[config.mk]
export PLATFORM = asap7
export DESIGN_NAME = rvga_xalu
export DESIGN_NICKNAME = d
export VERILOG_FILES = /design/src/rtl/rvga_xalu_pkg.sv /design/src/rtl/rvga_muldiv_iter.sv /design/src/rtl/rvga_xalu.sv
export SDC_FILE = /design/constraint.sdc
export NUM_CORES = 1
export LEC_CHECK = 0
export BUFFER_PORTS_ARGS = -buffer_cell BUFx4_ASAP7_75t_R
export CAP_MARGIN = 20
export CORE_MARGIN = 0.75
export CORE_UTILIZATION = 41
export CORNER = TC
export CTS_CLUSTER_DIAMETER = 40
export CTS_CLUSTER_SIZE = 30
export DETAILED_ROUTE_END_ITERATION = 6
export GPL_TIMING_DRIVEN = 0
export REMOVE_ABC_BUFFERS = 1
export SKIP_CTS_REPAIR_TIMING = 1
export SLEW_MARGIN = 10
export SYNTH_ARGS = -nofsm -noshare
export SYNTH_HDL_FRONTEND = slang
export SYNTH_SLANG_ARGS = --single-unit
[constraint.sdc]
# times in ps, capacitances in fF
create_clock -name clk_i -period 1040 [get_ports clk_i]
set_clock_uncertainty 15 [all_clocks]
set_input_delay 208 -clock clk_i [delete_from_list [all_inputs] [get_ports clk_i]]
set_output_delay 208 -clock clk_i [all_outputs]
set_load 5 [all_outputs]
[src/rtl/rvga_xalu_pkg.sv]
// rvga_xalu_pkg: encodings shared by the rvga execute unit.
// Optional M extension enabled by RVGA_XALU_MULDIV_EN.
package rvga_xalu_pkg;

  typedef enum logic [2:0] {
    e_rvga_funct3_add  = 3'd0,
    e_rvga_funct3_sll  = 3'd1,
    e_rvga_funct3_slt  = 3'd2,
    e_rvga_funct3_sltu = 3'd3,
    e_rvga_funct3_xor  = 3'd4,
    e_rvga_funct3_sr   = 3'd5,
    e_rvga_funct3_or   = 3'd6,
    e_rvga_funct3_and  = 3'd7
  } rvga_funct3_e;

  typedef enum logic [2:0] {
    e_rvga_mdop_mul    = 3'd0,
    e_rvga_mdop_mulh   = 3'd1,
    e_rvga_mdop_mulhsu = 3'd2,
    e_rvga_mdop_mulhu  = 3'd3,
    e_rvga_mdop_div    = 3'd4,
    e_rvga_mdop_divu   = 3'd5,
    e_rvga_mdop_rem    = 3'd6,
    e_rvga_mdop_remu   = 3'd7
  } rvga_mdop_e;

  typedef enum logic [1:0] {
    IDLE,
    BUSY,
    FIX,
    DONE
  } rvga_xalu_state_e;

endpackage

[src/rtl/rvga_muldiv_iter.sv]
// rvga_muldiv_iter: radix-2 magnitude multiply / restoring divide,
// one bit per cycle for WIDTH cycles; acc_o = {hi, lo}.
module rvga_muldiv_iter #(
  parameter int WIDTH = 32
) (
  input  logic               clk_i,
  input  logic               reset_n_i,
  input  logic               flush_i,
  input  logic               start_i,
  input  logic               div_i,
  input  logic [WIDTH-1:0]   a_i,
  input  logic [WIDTH-1:0]   b_i,
  output logic               done_o,
  output logic [2*WIDTH-1:0] acc_o
);
  localparam int CW = $clog2(WIDTH);

  logic               busy;
  logic               div;
  logic [CW-1:0]      cnt;
  logic [WIDTH-1:0]   b;
  logic [2*WIDTH-1:0] acc;
  logic [2*WIDTH-1:0] acc_d;
  logic [WIDTH-1:0]   hi;
  logic [WIDTH-1:0]   lo;
  logic [WIDTH:0]     sum;
  logic [WIDTH:0]     shl;
  logic [WIDTH:0]     diff;

  assign done_o = busy & (cnt == CW'(WIDTH-1));
  assign acc_o  = acc;

  always_comb begin
    hi   = acc[2*WIDTH-1:WIDTH];
    lo   = acc[WIDTH-1:0];
    sum  = {1'b0, hi} + (lo[0] ? {1'b0, b} : '0);
    shl  = {hi, lo[WIDTH-1]};
    diff = shl - {1'b0, b};
    // lo doubles as multiplier shifting out / quotient shifting in
    if (div) begin
      if (diff[WIDTH])
        acc_d = {shl[WIDTH-1:0], lo[WIDTH-2:0], 1'b0};
      else
        acc_d = {diff[WIDTH-1:0], lo[WIDTH-2:0], 1'b1};
    end else begin
      acc_d = {sum, lo[WIDTH-1:1]};
    end
  end

  always_ff @(posedge clk_i) begin
    if (!reset_n_i) begin
      busy <= 1'b0;
      div  <= 1'b0;
      cnt  <= '0;
      b    <= '0;
      acc  <= '0;
    end else if (flush_i) begin
      busy <= 1'b0;
    end else if (start_i) begin
      busy <= 1'b1;
      div  <= div_i;
      cnt  <= '0;
      b    <= b_i;
      acc  <= {{WIDTH{1'b0}}, a_i};
    end else if (busy) begin
      acc <= acc_d;
      cnt <= cnt + 1'b1;
      if (done_o) busy <= 1'b0;
    end
  end

endmodule

[src/rtl/rvga_xalu.sv]
// rvga_xalu: handshaked EX unit, RV32I/RV64I ALU plus iterative
// M extension when RVGA_XALU_MULDIV_EN is defined.
module rvga_xalu
  import rvga_xalu_pkg::*;
#(
  parameter int WIDTH   = 32,
  parameter int SHAMT_W = $clog2(WIDTH)
) (
  input  logic             clk_i,
  input  logic             reset_n_i,
  input  logic             v_i,
  output logic             ready_o,
  input  logic [WIDTH-1:0] a_i,
  input  logic [WIDTH-1:0] b_i,
  input  logic [2:0]       op_i,
  input  logic             alt_i,
  input  logic             mul_i,
  input  logic             flush_i,
  output logic             v_o,
  input  logic             ready_i,
  output logic [WIDTH-1:0] res_o,
  output logic             illegal_o
);
  rvga_xalu_state_e state, state_d;

  logic [WIDTH-1:0]        res;
  logic                    ill;
  logic                    accept;
  logic                    go_busy;
  logic                    eng_done;
  logic [WIDTH-1:0]        base_res;
  logic [WIDTH-1:0]        acc_res;
  logic                    acc_ill;
  logic [SHAMT_W-1:0]      shamt;
  logic signed [WIDTH-1:0] sra;

  assign ready_o   = (state == IDLE)
                   | ((state == DONE) & ready_i);
  assign accept    = v_i & ready_o & ~flush_i;
  assign v_o       = (state == DONE);
  assign res_o     = res;
  assign illegal_o = ill;

  always_comb begin
    shamt    = b_i[SHAMT_W-1:0];
    sra      = $signed(a_i) >>> shamt;
    base_res = '0;
    unique case (op_i)
      e_rvga_funct3_add:
        base_res = alt_i ? a_i - b_i : a_i + b_i;
      e_rvga_funct3_sll:
        base_res = a_i << shamt;
      e_rvga_funct3_slt:
        base_res = {{(WIDTH-1){1'b0}},
                    $signed(a_i) < $signed(b_i)};
      e_rvga_funct3_sltu:
        base_res = {{(WIDTH-1){1'b0}}, a_i < b_i};
      e_rvga_funct3_xor:
        base_res = a_i ^ b_i;
      e_rvga_funct3_sr:
        base_res = alt_i ? sra : a_i >> shamt;
      e_rvga_funct3_or:
        base_res = a_i | b_i;
      e_rvga_funct3_and:
        base_res = a_i & b_i;
    endcase
  end

`ifdef RVGA_XALU_MULDIV_EN
  localparam logic [WIDTH-1:0] MIN =
    {1'b1, {(WIDTH-1){1'b0}}};

  logic               a_sgn, b_sgn, neg, neg_q;
  logic               dz, ovf, short;
  logic [WIDTH-1:0]   a_mag, b_mag;
  logic [WIDTH-1:0]   short_res, fix_res;
  logic [WIDTH-1:0]   quo, rem;
  logic [2:0]         op_q;
  logic [2*WIDTH-1:0] acc, prod;

  always_comb begin
    a_sgn = a_i[WIDTH-1]
          & (op_i == e_rvga_mdop_mulh
           | op_i == e_rvga_mdop_mulhsu
           | op_i == e_rvga_mdop_div
           | op_i == e_rvga_mdop_rem);
    b_sgn = b_i[WIDTH-1]
          & (op_i == e_rvga_mdop_mulh
           | op_i == e_rvga_mdop_div
           | op_i == e_rvga_mdop_rem);
    a_mag = a_sgn ? -a_i : a_i;
    b_mag = b_sgn ? -b_i : b_i;
    // remainder takes the dividend's sign
    neg   = (op_i == e_rvga_mdop_rem) ? a_sgn
                                       : a_sgn ^ b_sgn;
    dz    = (b_i == '0);
    ovf   = (op_i == e_rvga_mdop_div
           | op_i == e_rvga_mdop_rem)
          & (a_i == MIN) & (&b_i);
    short = op_i[2] & (dz | ovf);
    if (dz)
      short_res = op_i[1] ? a_i : '1;
    else
      short_res = op_i[1] ? '0 : MIN;
    go_busy = mul_i & ~short;
    acc_res = mul_i ? short_res : base_res;
    acc_ill = 1'b0;
  end

  always_comb begin
    prod    = neg_q ? -acc : acc;
    quo     = acc[WIDTH-1:0];
    rem     = acc[2*WIDTH-1:WIDTH];
    fix_res = '0;
    unique case (op_q)
      e_rvga_mdop_mul:    fix_res = prod[WIDTH-1:0];
      e_rvga_mdop_mulh,
      e_rvga_mdop_mulhsu,
      e_rvga_mdop_mulhu:  fix_res = prod[2*WIDTH-1:WIDTH];
      e_rvga_mdop_div,
      e_rvga_mdop_divu:   fix_res = neg_q ? -quo : quo;
      e_rvga_mdop_rem,
      e_rvga_mdop_remu:   fix_res = neg_q ? -rem : rem;
    endcase
  end

  always_ff @(posedge clk_i) begin
    if (!reset_n_i) begin
      op_q  <= '0;
      neg_q <= 1'b0;
    end else if (accept) begin
      op_q  <= op_i;
      neg_q <= neg;
    end
  end

  rvga_muldiv_iter #(.WIDTH(WIDTH)) engine (
    .clk_i     (clk_i),
    .reset_n_i (reset_n_i),
    .flush_i   (flush_i),
    .start_i   (accept & go_busy),
    .div_i     (op_i[2]),
    .a_i       (a_mag),
    .b_i       (b_mag),
    .done_o    (eng_done),
    .acc_o     (acc)
  );
`else
  assign eng_done = 1'b0;

  always_comb begin
    go_busy = 1'b0;
    acc_res = mul_i ? '0 : base_res;
    acc_ill = mul_i;
  end
`endif

  always_comb begin
    state_d = state;
    unique case (state)
      IDLE: state_d = IDLE;
      BUSY: if (eng_done) state_d = FIX;
      FIX:  state_d = DONE;
      DONE: if (ready_i) state_d = IDLE;
    endcase
    if (accept) state_d = go_busy ? BUSY : DONE;
    if (flush_i) state_d = IDLE;
  end

  always_ff @(posedge clk_i) begin
    if (!reset_n_i) begin
      state <= IDLE;
      res   <= '0;
      ill   <= 1'b0;
    end else begin
      state <= state_d;
      if (accept) begin
        res <= acc_res;
        ill <= acc_ill;
      end
`ifdef RVGA_XALU_MULDIV_EN
      else if (state == FIX) begin
        res <= fix_res;
      end
`endif
    end
  end

endmodule

* After elaboration in Yosys (flattened, before gate mapping) *
Index checks and enable logic that the tools add are counted.

word-level totals
  logic and storage cells = 42
  input bits = 74
  output and inout bits = 35
  register bits after elaboration = 35

cells by class
  bitwise logic cells = 9
  reductions and logical operators = 4
  eq/ne operators = 12
  shift-type cells = 3
  add/sub/neg operators = 2
  mux-type cells = 7
  order comparisons = 2

operator list
  kind                number
  $pmux 32 s8         1
  $mux 32             3
  $lt 32x32->1        2
  $add 32x32->32      1
  $and 32x32->32      1
  $or 32x32->32       1
  $shl 32x5->32       1
  $shr 32x5->32       1
  $sshr 32x5->32      1
  $sub 32x32->32      1
  $xor 32x32->32      1
  $eq 3x3->1 const B  4
  $eq 3x2->1 const B  2
  $pmux 2 s3          1
  $eq 2x2->1 const B  2
  $mux 2              2
  $and 1x1->1         3
  $eq 3x1->1 const B  1
  $logic_not 3->1     1
  $ne 3x1->1 const B  1
  $eq 2x1->1 const B  1
  $logic_not 2->1     1
  $ne 2x2->1 const B  1
  $not 1->1           2
  3 further kinds     3

* Depth between registers and ports, before layout *
Gate-level depths: netlist of the first run.

  word-level depth = 7
  gate-level depth with buffers = 18
  gate-level depth less buffers = 16

* Worst setup path after synthesis of the first run *
OpenSTA, ideal clock, no wires.

  kind = input port to flip-flop
  start = input b_i[2]
  end = register res[0] (netlist: res_o[0])
  library setup time = 6.4 ps
  required time = 1018.6 ps
  buffers on the path = 2
  arrival time = 661.3 ps
  cell stages on the path = 18
  slack = 357.3 ps
  cells stage by stage = BUFx3 -> INVx1 -> BUFx3 -> NAND2x1 -> AO222x2 -> OA211x2 -> OA21x2 -> AOI21x1 -> AO21x1 -> AOI21x1 -> MAJx2 -> MAJx2 -> FAx1 -> INVx1 -> OA211x2 -> OR4x1 -> OR4x1 -> AO32x1

on the way
  longest elaborated chain between the ends = 4
  elaborated cells on any way between the ends = 8
  those cells by class = order compare: 2; shift: 3; mux: 3

ends and longest elaborated chain
  what                                                                  RTL line          source
  start: declaration                                                    rvga_xalu.sv:14   input logic [WIDTH-1:0] b_i,
  parallel branches: the longest is 2 deep, another holds $lt 32x32->1  --
  $pmux 32 s8 (*)                                                       rvga_xalu.sv:48   unique case (op_i)
  $mux 32 (*)                                                           rvga_xalu.sv:153  acc_res = mul_i ? '0 : base_res;
  end signal: assignment                                                rvga_xalu.sv:178  res <= acc_res;
  end: declaration                                                      rvga_xalu.sv:26   logic [WIDTH-1:0] res;

Mark *: on every way between the ends.
A chain may end at the register's enable or synchronous reset.

* Worst setup path in the final report of the first run *
Ends and elaborated chain as after synthesis.

==> results of run 1 <==
## synthesized netlist by cell type (6+ instances only)
library cell	count	area, µm²
AND2x2	145	12.7
AND3x1	55	4.81
AND4x1	13	1.33
AO21x1	196	17.1
AO221x1	21	3.06
AO222x2	7	1.22
AO22x1	6	0.787
AO32x1	25	2.92
AOI211x1	21	3.67
AOI21x1	27	3.15
BUFx2	114	8.31
BUFx3	19	1.66
BUFx6f	6	0.875
DFFHQNx1	34	9.91
INVx1	119	5.21
MAJx2	50	6.56
NAND2x1	140	12.2
NOR2x1	54	4.72
OA211x2	148	17.3
OA21x2	116	11.8
OA22x2	9	1.31
OAI21x1	54	6.30
OAI22x1	9	1.31
OR2x2	29	2.54
OR3x1	52	4.55
OR4x1	11	1.12
XNOR2x2	39	6.25
XOR2x2	27	4.33
## worst max-delay path by stage
stage | start | endpoint
2_1_floorplan | b_i[2] | res_o[0]
3_5_place_dp | b_i[2] | res_o[0]
4_1_cts | b_i[2] | res_o[0]
3_3_place_gp | b_i[2] | res_o[0]
6_report | b_i[2] | res_o[0]
5_1_grt | b_i[3] | res_o[0]
## cells by family after synthesis
logic type                 count (synthesis)  synth area share [%]
DFF                                       34                  5.98
adders and majority gates                 53                  4.32
buffers and inverters                    258                  9.68
xor gates and xnor gates                  71                  6.91
and+or+nand+nor                          519                  28.2
AOI/OAI and AO/OA                        662                  44.9
## power by group through the flow
stage / sequential [mW] / combinational, mW / clock [mW]
final: 0.0405 / 0.213 / 0.0302
after global routing: 0.0406 / 0.220 / 0.0323
after CTS: 0.0406 / 0.209 / 0.0307
after detailed placement: 0.0422 / 0.209 / 0
after global placement: 0.0422 / 0.208 / 0
after floorplan: 0.0422 / 0.154 / 0
## flip-flops by register name (all words and copies together) (netlist names)
name       count
res_o         32
illegal_o      1
state          1
## final cells by class
type,instances,area [µm²]
timing repair buffer,115,13.2
sequential,34,9.91
clock buffer,8,0.904
tap,148,4.32
multi-input combinational,1305,140
fill,2253,228
inverter,119,5.25
## metal layers
metal | vias up | track usage [%] | wire [µm]
M7 | - | 0 | 0
M6 | 0 | 0 | 0
M5 | 0 | 2.32 | 123
M4 | 86 | 2.97 | 633
M3 | 1129 | 27.0 | 2560
M2 | 8520 | 31.6 | 1950
M1 | 5723 | - | -
==> impl_metrics.ini, run 1 <==
[global_route]
grt_max_degree = 142
grt_pass1_wl_mm = 7.63
grt_pass1_vias = 13100
grt.overflow.total = 0
grt_usage_pct = 13.2

[route]
routed_wl_mm = 5.27
drc = 0
vias = 15500
vias_per_cell = 8.94
wl_per_cell_um = 3.05
final_antenna_net_count = 0
drt_iter0_markers = 446
firstDrtPassIters = 4

[hold_path]
holdPathEnd = res_o[3]
hold_start = res_o[3]
holdPathStages = 1
hold_class = reg -> reg

[sta]
fin_tns_setup_ps = 0
fin_crit_sh_pct = 79.0
fmax_ghz = 1.22
post-route-min-period_ps = 822
rsz0062_at_grt = no
finalMaxSlewViolations = 0
slew_headroom_pct = 25.1
hold_viol_final = 0
hold_ws_ps = 39.8
worst_slack_ps = 218
tightest_slew_ps = 240
setup_violations = 0

[worst_setup_path]
r2r_setup_slack_ps = 544
cp_top_family = compound AO/OA/AOI/OAI gates
cp_num_buf_inv = 3
critPathRequiredTime_ps = 1080
worstReg2RegStart = state[0]
crit_cells = 17
critPathLaunchType = primary input
reg2regPathDepth = 6
critical_path_class = in -> reg
worst-path-max-fanout = 82
critical_path_arrival_ps = 861
max_stage_delay_ps = 103
reg2reg_to = res_o[21]
slowest_stage = INVx2
worst_setup_path_end_kind = flip-flop
crit_chain = BUFx4 -> INVx2 -> NAND2x1 -> AO222x2 -> OA211x2 -> OA21x2 -> AOI21x1 -> AO21x1 -> AOI21x1 -> MAJx2 -> MAJx2 -> FAx1 -> INVx1 -> OA211x2 -> OR4x1 -> OR4x1 -> AO32x1

[power]
internal-power_uw = 156
swShare_pct = 45.1
pwr-share-seq_pct = 14.3
ir_drop_mv = 0.513
pwr-share-clk_pct = 10.7
power_uw = 284
p_leak_nw = 144
p_per_area_mw_per_mm2 = 1630
p_sw_uw = 128
pwr-share-comb_pct = 75.0

[cells_and_area]
final_common_cell = AO21x1
drive_gt1_share_pct = 45.4
area_growth_pct = 4.56
finalNetCount = 1657
n_antenna_cell = 0
fin_util_pct = 43.2
instances_no_fill = 1729
final_area_um2 = 173
mostFrequentLayoutCells = 196 x AO21x1, 148 x OA211x2, 145 x AND2x2

[floorplan]
dieWidth_um = 21.6
initial_core_util_pct = 41.3
row_count = 74
dieHeight_um = 21.6
core_um2 = 401
dieArea_um2 = 467
ios = 109

[placed_design]
portBuffers = 108
place_inst = 1717
dp_hpwl_mm = 4.08
gp_congestion = 0.632
post-place-ws_ps = 192
dpl-instance-area_um2 = 171

[clock_tree]
numCtsBuffers = 5
cts-root-buf = BUFx4
clock_latency_ps = 59
clk_path_buf_depth = 2
htreeDepth = 2
path_clk_slew_ps = 23
cts_tree = done
cts.sinks = 34

[run_status]
status = finished clean

[yosys]
synth_ff_type = DFFHQNx1
yosysWarningCount = 1
synthArstFlopShare_pct = 0
yosysUniqueCellTypes = 47
syn_area_um2 = 166
ys_seq_area_share_pct = 5.98
synth-seq-cells = 34
avgSynthCellArea_um2 = 0.104
synthCells = 1597

[flow_run]
max-cap-violations = 0
No activity file was read; power rests on OpenSTA's default activity.
==> inputs of run 2 (changes only) <==
==> constraint.sdc (replaced) <==
# times in ps, capacitances in fF
create_clock -name clk_i -period 758 [get_ports clk_i]
set_clock_uncertainty 15 [all_clocks]
set_input_delay 151.6 -clock clk_i [delete_from_list [all_inputs] [get_ports clk_i]]
set_output_delay 151.6 -clock clk_i [all_outputs]
set_load 5 [all_outputs]
==> run 2 against run 1 <==
  * Sequential share of layout area barely moved
  * Sequential power rose by 37%
  * Power rose by 37%
  * Critical path type unchanged
  * Largest power group unchanged
==> impl_metrics.ini, run 2 (synthesis gave the netlist of run 1 again) <==
[route]
final_antenna_net_count = 0
drc = 0
vias_per_cell = 8.94
drt_iter0_markers = 446
vias = 15500
routed_wl_mm = 5.27
wl_per_cell_um = 3.05
firstDrtPassIters = 4

[placed_design]
gp_congestion = 0.632
dpl-instance-area_um2 = 171
portBuffers = 108
dp_hpwl_mm = 4.08

[sta]
rsz0062_at_grt = no
tightest_slew_ps = 240
setup_violations = 0
finalMaxSlewViolations = 0
slew_headroom_pct = 25.1
post-route-min-period_ps = 749
hold_viol_final = 0
fin_crit_sh_pct = 98.8
fmax_ghz = 1.34

[floorplan]
ios = 109
dieHeight_um = 21.6
row_count = 74
core_um2 = 401
dieArea_um2 = 467
initial_core_util_pct = 41.3
dieWidth_um = 21.6

[worst_setup_path]
crit_end = res_o[0]
critical_path_arrival_ps = 789
critPathLaunchType = primary input
worst-path-max-fanout = 76
worstReg2RegStart = state[0]
reg2reg_to = res_o[21]
worst_setup_path_end_kind = flip-flop
r2r_setup_slack_ps = 262
critPathRequiredTime_ps = 798
cp-startpoint = b_i[3]
critical_path_class = in -> reg
reg2regPathDepth = 6

[global_route]
grt_pass1_vias = 13100
grt_pass1_wl_mm = 7.63
grt_usage_pct = 13.2
grt_max_degree = 142
grt.overflow.total = 0

[power]
p_leak_nw = 144
ir_drop_mv = 0.704
p_per_area_mw_per_mm2 = 2240

[clock_tree]
path_clk_slew_ps = 23
cts_tree = done
clock_latency_ps = 59
clk_path_buf_depth = 2
cts-root-buf = BUFx4
htreeDepth = 2
cts.sinks = 34
numCtsBuffers = 5

[cells_and_area]
area_growth_pct = 4.58
mostFrequentLayoutCells = 196 x AO21x1, 148 x OA211x2, 145 x AND2x2
fin_util_pct = 43.2
final_common_cell = AO21x1
final_area_um2 = 174
n_fill_cell = 2253
n_antenna_cell = 0
drive_gt1_share_pct = 45.4
largest_register_ffs = 32
finalNetCount = 1657

[flow_run]
max-cap-violations = 0

[hold_path]
hold_class = reg -> reg

[run_status]
status = finished clean
run 2: changes by cell type in the layout (fill, tap and decap cells not counted):
cell / change
INVx2: -2
INVx3: +2
run 2: per-layer routing:
| metal | wire [µm] | GRT usage, % |
|---|---|---|
| M7 | 0 | 0 |
| M6 | 0 | 0 |
| M5 | 123 | 2.32 |
| M4 | 633 | 2.97 |
| M3 | 2560 | 27.0 |
| M2 | 1950 | 31.6 |
run 2: final cells by class:
class | instances | area (µm²) | share of cell area (%)
Tap cell | 148 | 4.32 | 2.49
Sequential cell | 34 | 9.91 | 5.71
Clock buffer | 8 | 0.904 | 0.521
Timing Repair Buffer | 115 | 13.2 | 7.58
Inverter | 119 | 5.28 | 3.04
Multi-Input combinational cell | 1305 | 140 | 80.7
run 2: critical path, cell delays in order:
cell,delay (ps)
BUFx4,54
INVx3,64
BUFx16f,38
NAND2x1,16
MAJx2,30
OA211x2,46
OA21x2,34
AOI21x1,23
AO21x1,25
AOI21x1,13
MAJx2,33
MAJx2,31
FAx1,21
INVx1,13
OA211x2,32
OR4x1,37
OR4x1,39
AO32x1,30
run 2: power by group:
part / total [mW] / leakage [nW] / switching (mW) / internal (mW)
logic: 0.292 / 136 / 0.155 / 0.137
registers: 0.0556 / 7.49 / 0.000503 / 0.0551
clock network: 0.0414 / 1.11 / 0.0203 / 0.0211
run 2: per-stage QoR:
| stage | hold WS (ps) | instances | power, mW | setup WS (ps) | setup TNS (ps) |
|---|---|---|---|---|---|
| 3_5_place_dp | 40.2 | 1717 | 0.344 | -33.3 | -33.7 |
| 6_report | 39.8 | 1729 | 0.389 | 8.94 | 0 |
| 3_3_place_gp | 39.7 | 1714 | 0.343 | -177 | -2218 |
| 2_1_floorplan | 35.6 | 1458 | 0.270 | 38.5 | 0 |
| 4_1_cts | 40.2 | 1725 | 0.385 | 28.9 | 0 |
| 5_1_grt | 41.3 | 1729 | 0.402 | 12.1 | 0 |
run 2: worst min-delay path by stage:
stage              from        to  slack [ps]  depth (start not counted)
3_5_place_dp   res_o[3]  res_o[3]          40                          1
5_1_grt        res_o[3]  res_o[3]          41                          1
4_1_cts        res_o[3]  res_o[3]          40                          1
3_3_place_gp   res_o[3]  res_o[3]          40                          1
2_1_floorplan  res_o[3]  res_o[3]          36                          1
6_report       res_o[3]  res_o[3]          40                          1
==> inputs of run 3 (changes only) <==
--- a/config.mk
+++ b/config.mk
@@ -14,7 +14,7 @@
 export CTS_CLUSTER_SIZE = 30
 export DETAILED_ROUTE_END_ITERATION = 6
 export GPL_TIMING_DRIVEN = 0
-export REMOVE_ABC_BUFFERS = 1
+export PLACE_DENSITY_LB_ADDON = 0.08
 export SKIP_CTS_REPAIR_TIMING = 1
 export SLEW_MARGIN = 10
 export SYNTH_ARGS = -nofsm -noshare
==> run 3 against run 2 <==
  * Routed wire length grew 29%
  * Register-to-register slack gained 190 ps
  * Critical path depth shrank 3
  * Combinational power grew 7%
  * Sequential share of layout area shrank 0.19 points
  * Largest cell class unchanged
==> impl_metrics.ini, run 3 (synthesis gave the netlist of run 1 again) <==
[cells_and_area]
instances_no_fill = 1830
drive_gt1_share_pct = 48.5
fin_util_pct = 44.7
final_area_um2 = 179
mostFrequentLayoutCells = 196 x AO21x1, 148 x OA211x2, 145 x AND2x2
largest_register_ffs = 32
area_growth_pct = 8.10
n_antenna_cell = 0
finalNetCount = 1758
final_common_cell = AO21x1

[worst_setup_path]
worst-path-max-fanout = 11
worst_setup_path_end_kind = flip-flop
r2r_setup_slack_ps = 452
worstReg2RegStart = state[0]
critical_path_arrival_ps = 709
critPathLaunchType = primary input
critPathRequiredTime_ps = 796
critical_path_class = in -> reg
cp-startpoint = b_i[1]

[clock_tree]
clk_path_buf_depth = 2
numCtsBuffers = 5
cts.sinks = 34
path_clk_slew_ps = 20
clock_latency_ps = 56
cts_tree = done
cts-root-buf = BUFx4
htreeDepth = 2

[global_route]
grt_usage_pct = 16.9
grt_pass1_wl_mm = 9.34
grt.overflow.total = 0
grt_max_degree = 12
grt_pass1_vias = 14400

[sta]
fin_crit_sh_pct = 88.5
slew_headroom_pct = 66.4
fin_tns_setup_ps = 0
fmax_ghz = 1.49
tightest_slew_ps = 107
worst_slack_ps = 87.5
finalMaxSlewViolations = 0
hold_ws_ps = 38.2
post-route-min-period_ps = 671
rsz0062_at_grt = no
hold_viol_final = 0
setup_violations = 0

[placed_design]
dp_hpwl_mm = 5.65
portBuffers = 77
post-place-ws_ps = 42.6
gp_congestion = 0.685
place_inst = 1822
dpl-instance-area_um2 = 178

[route]
wl_per_cell_um = 3.70
routed_wl_mm = 6.77
vias_per_cell = 9.32
firstDrtPassIters = 4
drc = 0
final_antenna_net_count = 0
drt_iter0_markers = 546
vias = 17000

[hold_path]
hold_class = reg -> reg
hold_start = res_o[3]

[floorplan]
dieHeight_um = 21.6
row_count = 74
initial_core_util_pct = 41.3
ios = 109
dieArea_um2 = 467
dieWidth_um = 21.6
core_um2 = 401

[power]
p_leak_nw = 149
power_uw = 419
ir_drop_mv = 1.36
p_per_area_mw_per_mm2 = 2340

[run_status]
status = finished clean

[yosys]
synth_nets = 1674

[flow_run]
max-cap-violations = 0
## run 3: changes by cell type in the layout (fill, tap and decap cells not counted), moves of 2 or more
cell     change
BUFx16f      -3
BUFx2      +113
BUFx3       +19
BUFx4       -31
BUFx6f       +4
INVx1        +3
INVx3        -2
## run 3: power by group
| part | internal, mW | switching, mW | leakage, nW | total, mW |
|---|---|---|---|---|
| clock network | 0.0329 | 0.0193 | 1.76 | 0.0522 |
| logic | 0.140 | 0.171 | 140 | 0.311 |
| registers | 0.0552 | 0.000512 | 7.49 | 0.0557 |
| total | 0.228 | 0.191 | 149 | 0.419 |
## run 3: metal layers
metal  track usage, %  vias up  wire (µm)
M3               34.5     1654       3190
M4               7.09      197       1030
M6              0.164        6         13
M2               37.1     9251       2330
M7              0.329        -         14
M5               3.09       12        205
M1                  -     5928          -
## run 3: critical path, cell delays in order
cell and delay [ps]:
BUFx3 21, INVx1 34, BUFx2 46, BUFx2 49
FAx1 66, AOI221x1 38, OR5x1 59, AO21x1 31
AO21x1 38, NAND2x2 26, AOI211x1 19, AO21x1 29
XNOR2x1 29, OA211x2 38, OA21x2 25
## run 3: area by class of cell
cell class              count  area (µm²)
repair buffers             77        7.86
multi-input cells        1305         140
plain buffers             139        10.8
fillers                  2347         222
inverters                 119        5.21
well taps                 148        4.32
clock buffers               8        1.27
flip-flops and latches     34        9.91
## run 3: worst paths after layout
kind	to	cells after the start
worst min register to register	res_o[3]	1
worst max-delay path	res_o[18]	15
worst min-delay path	res_o[3]	1
worst max register to register	res_o[15]	6
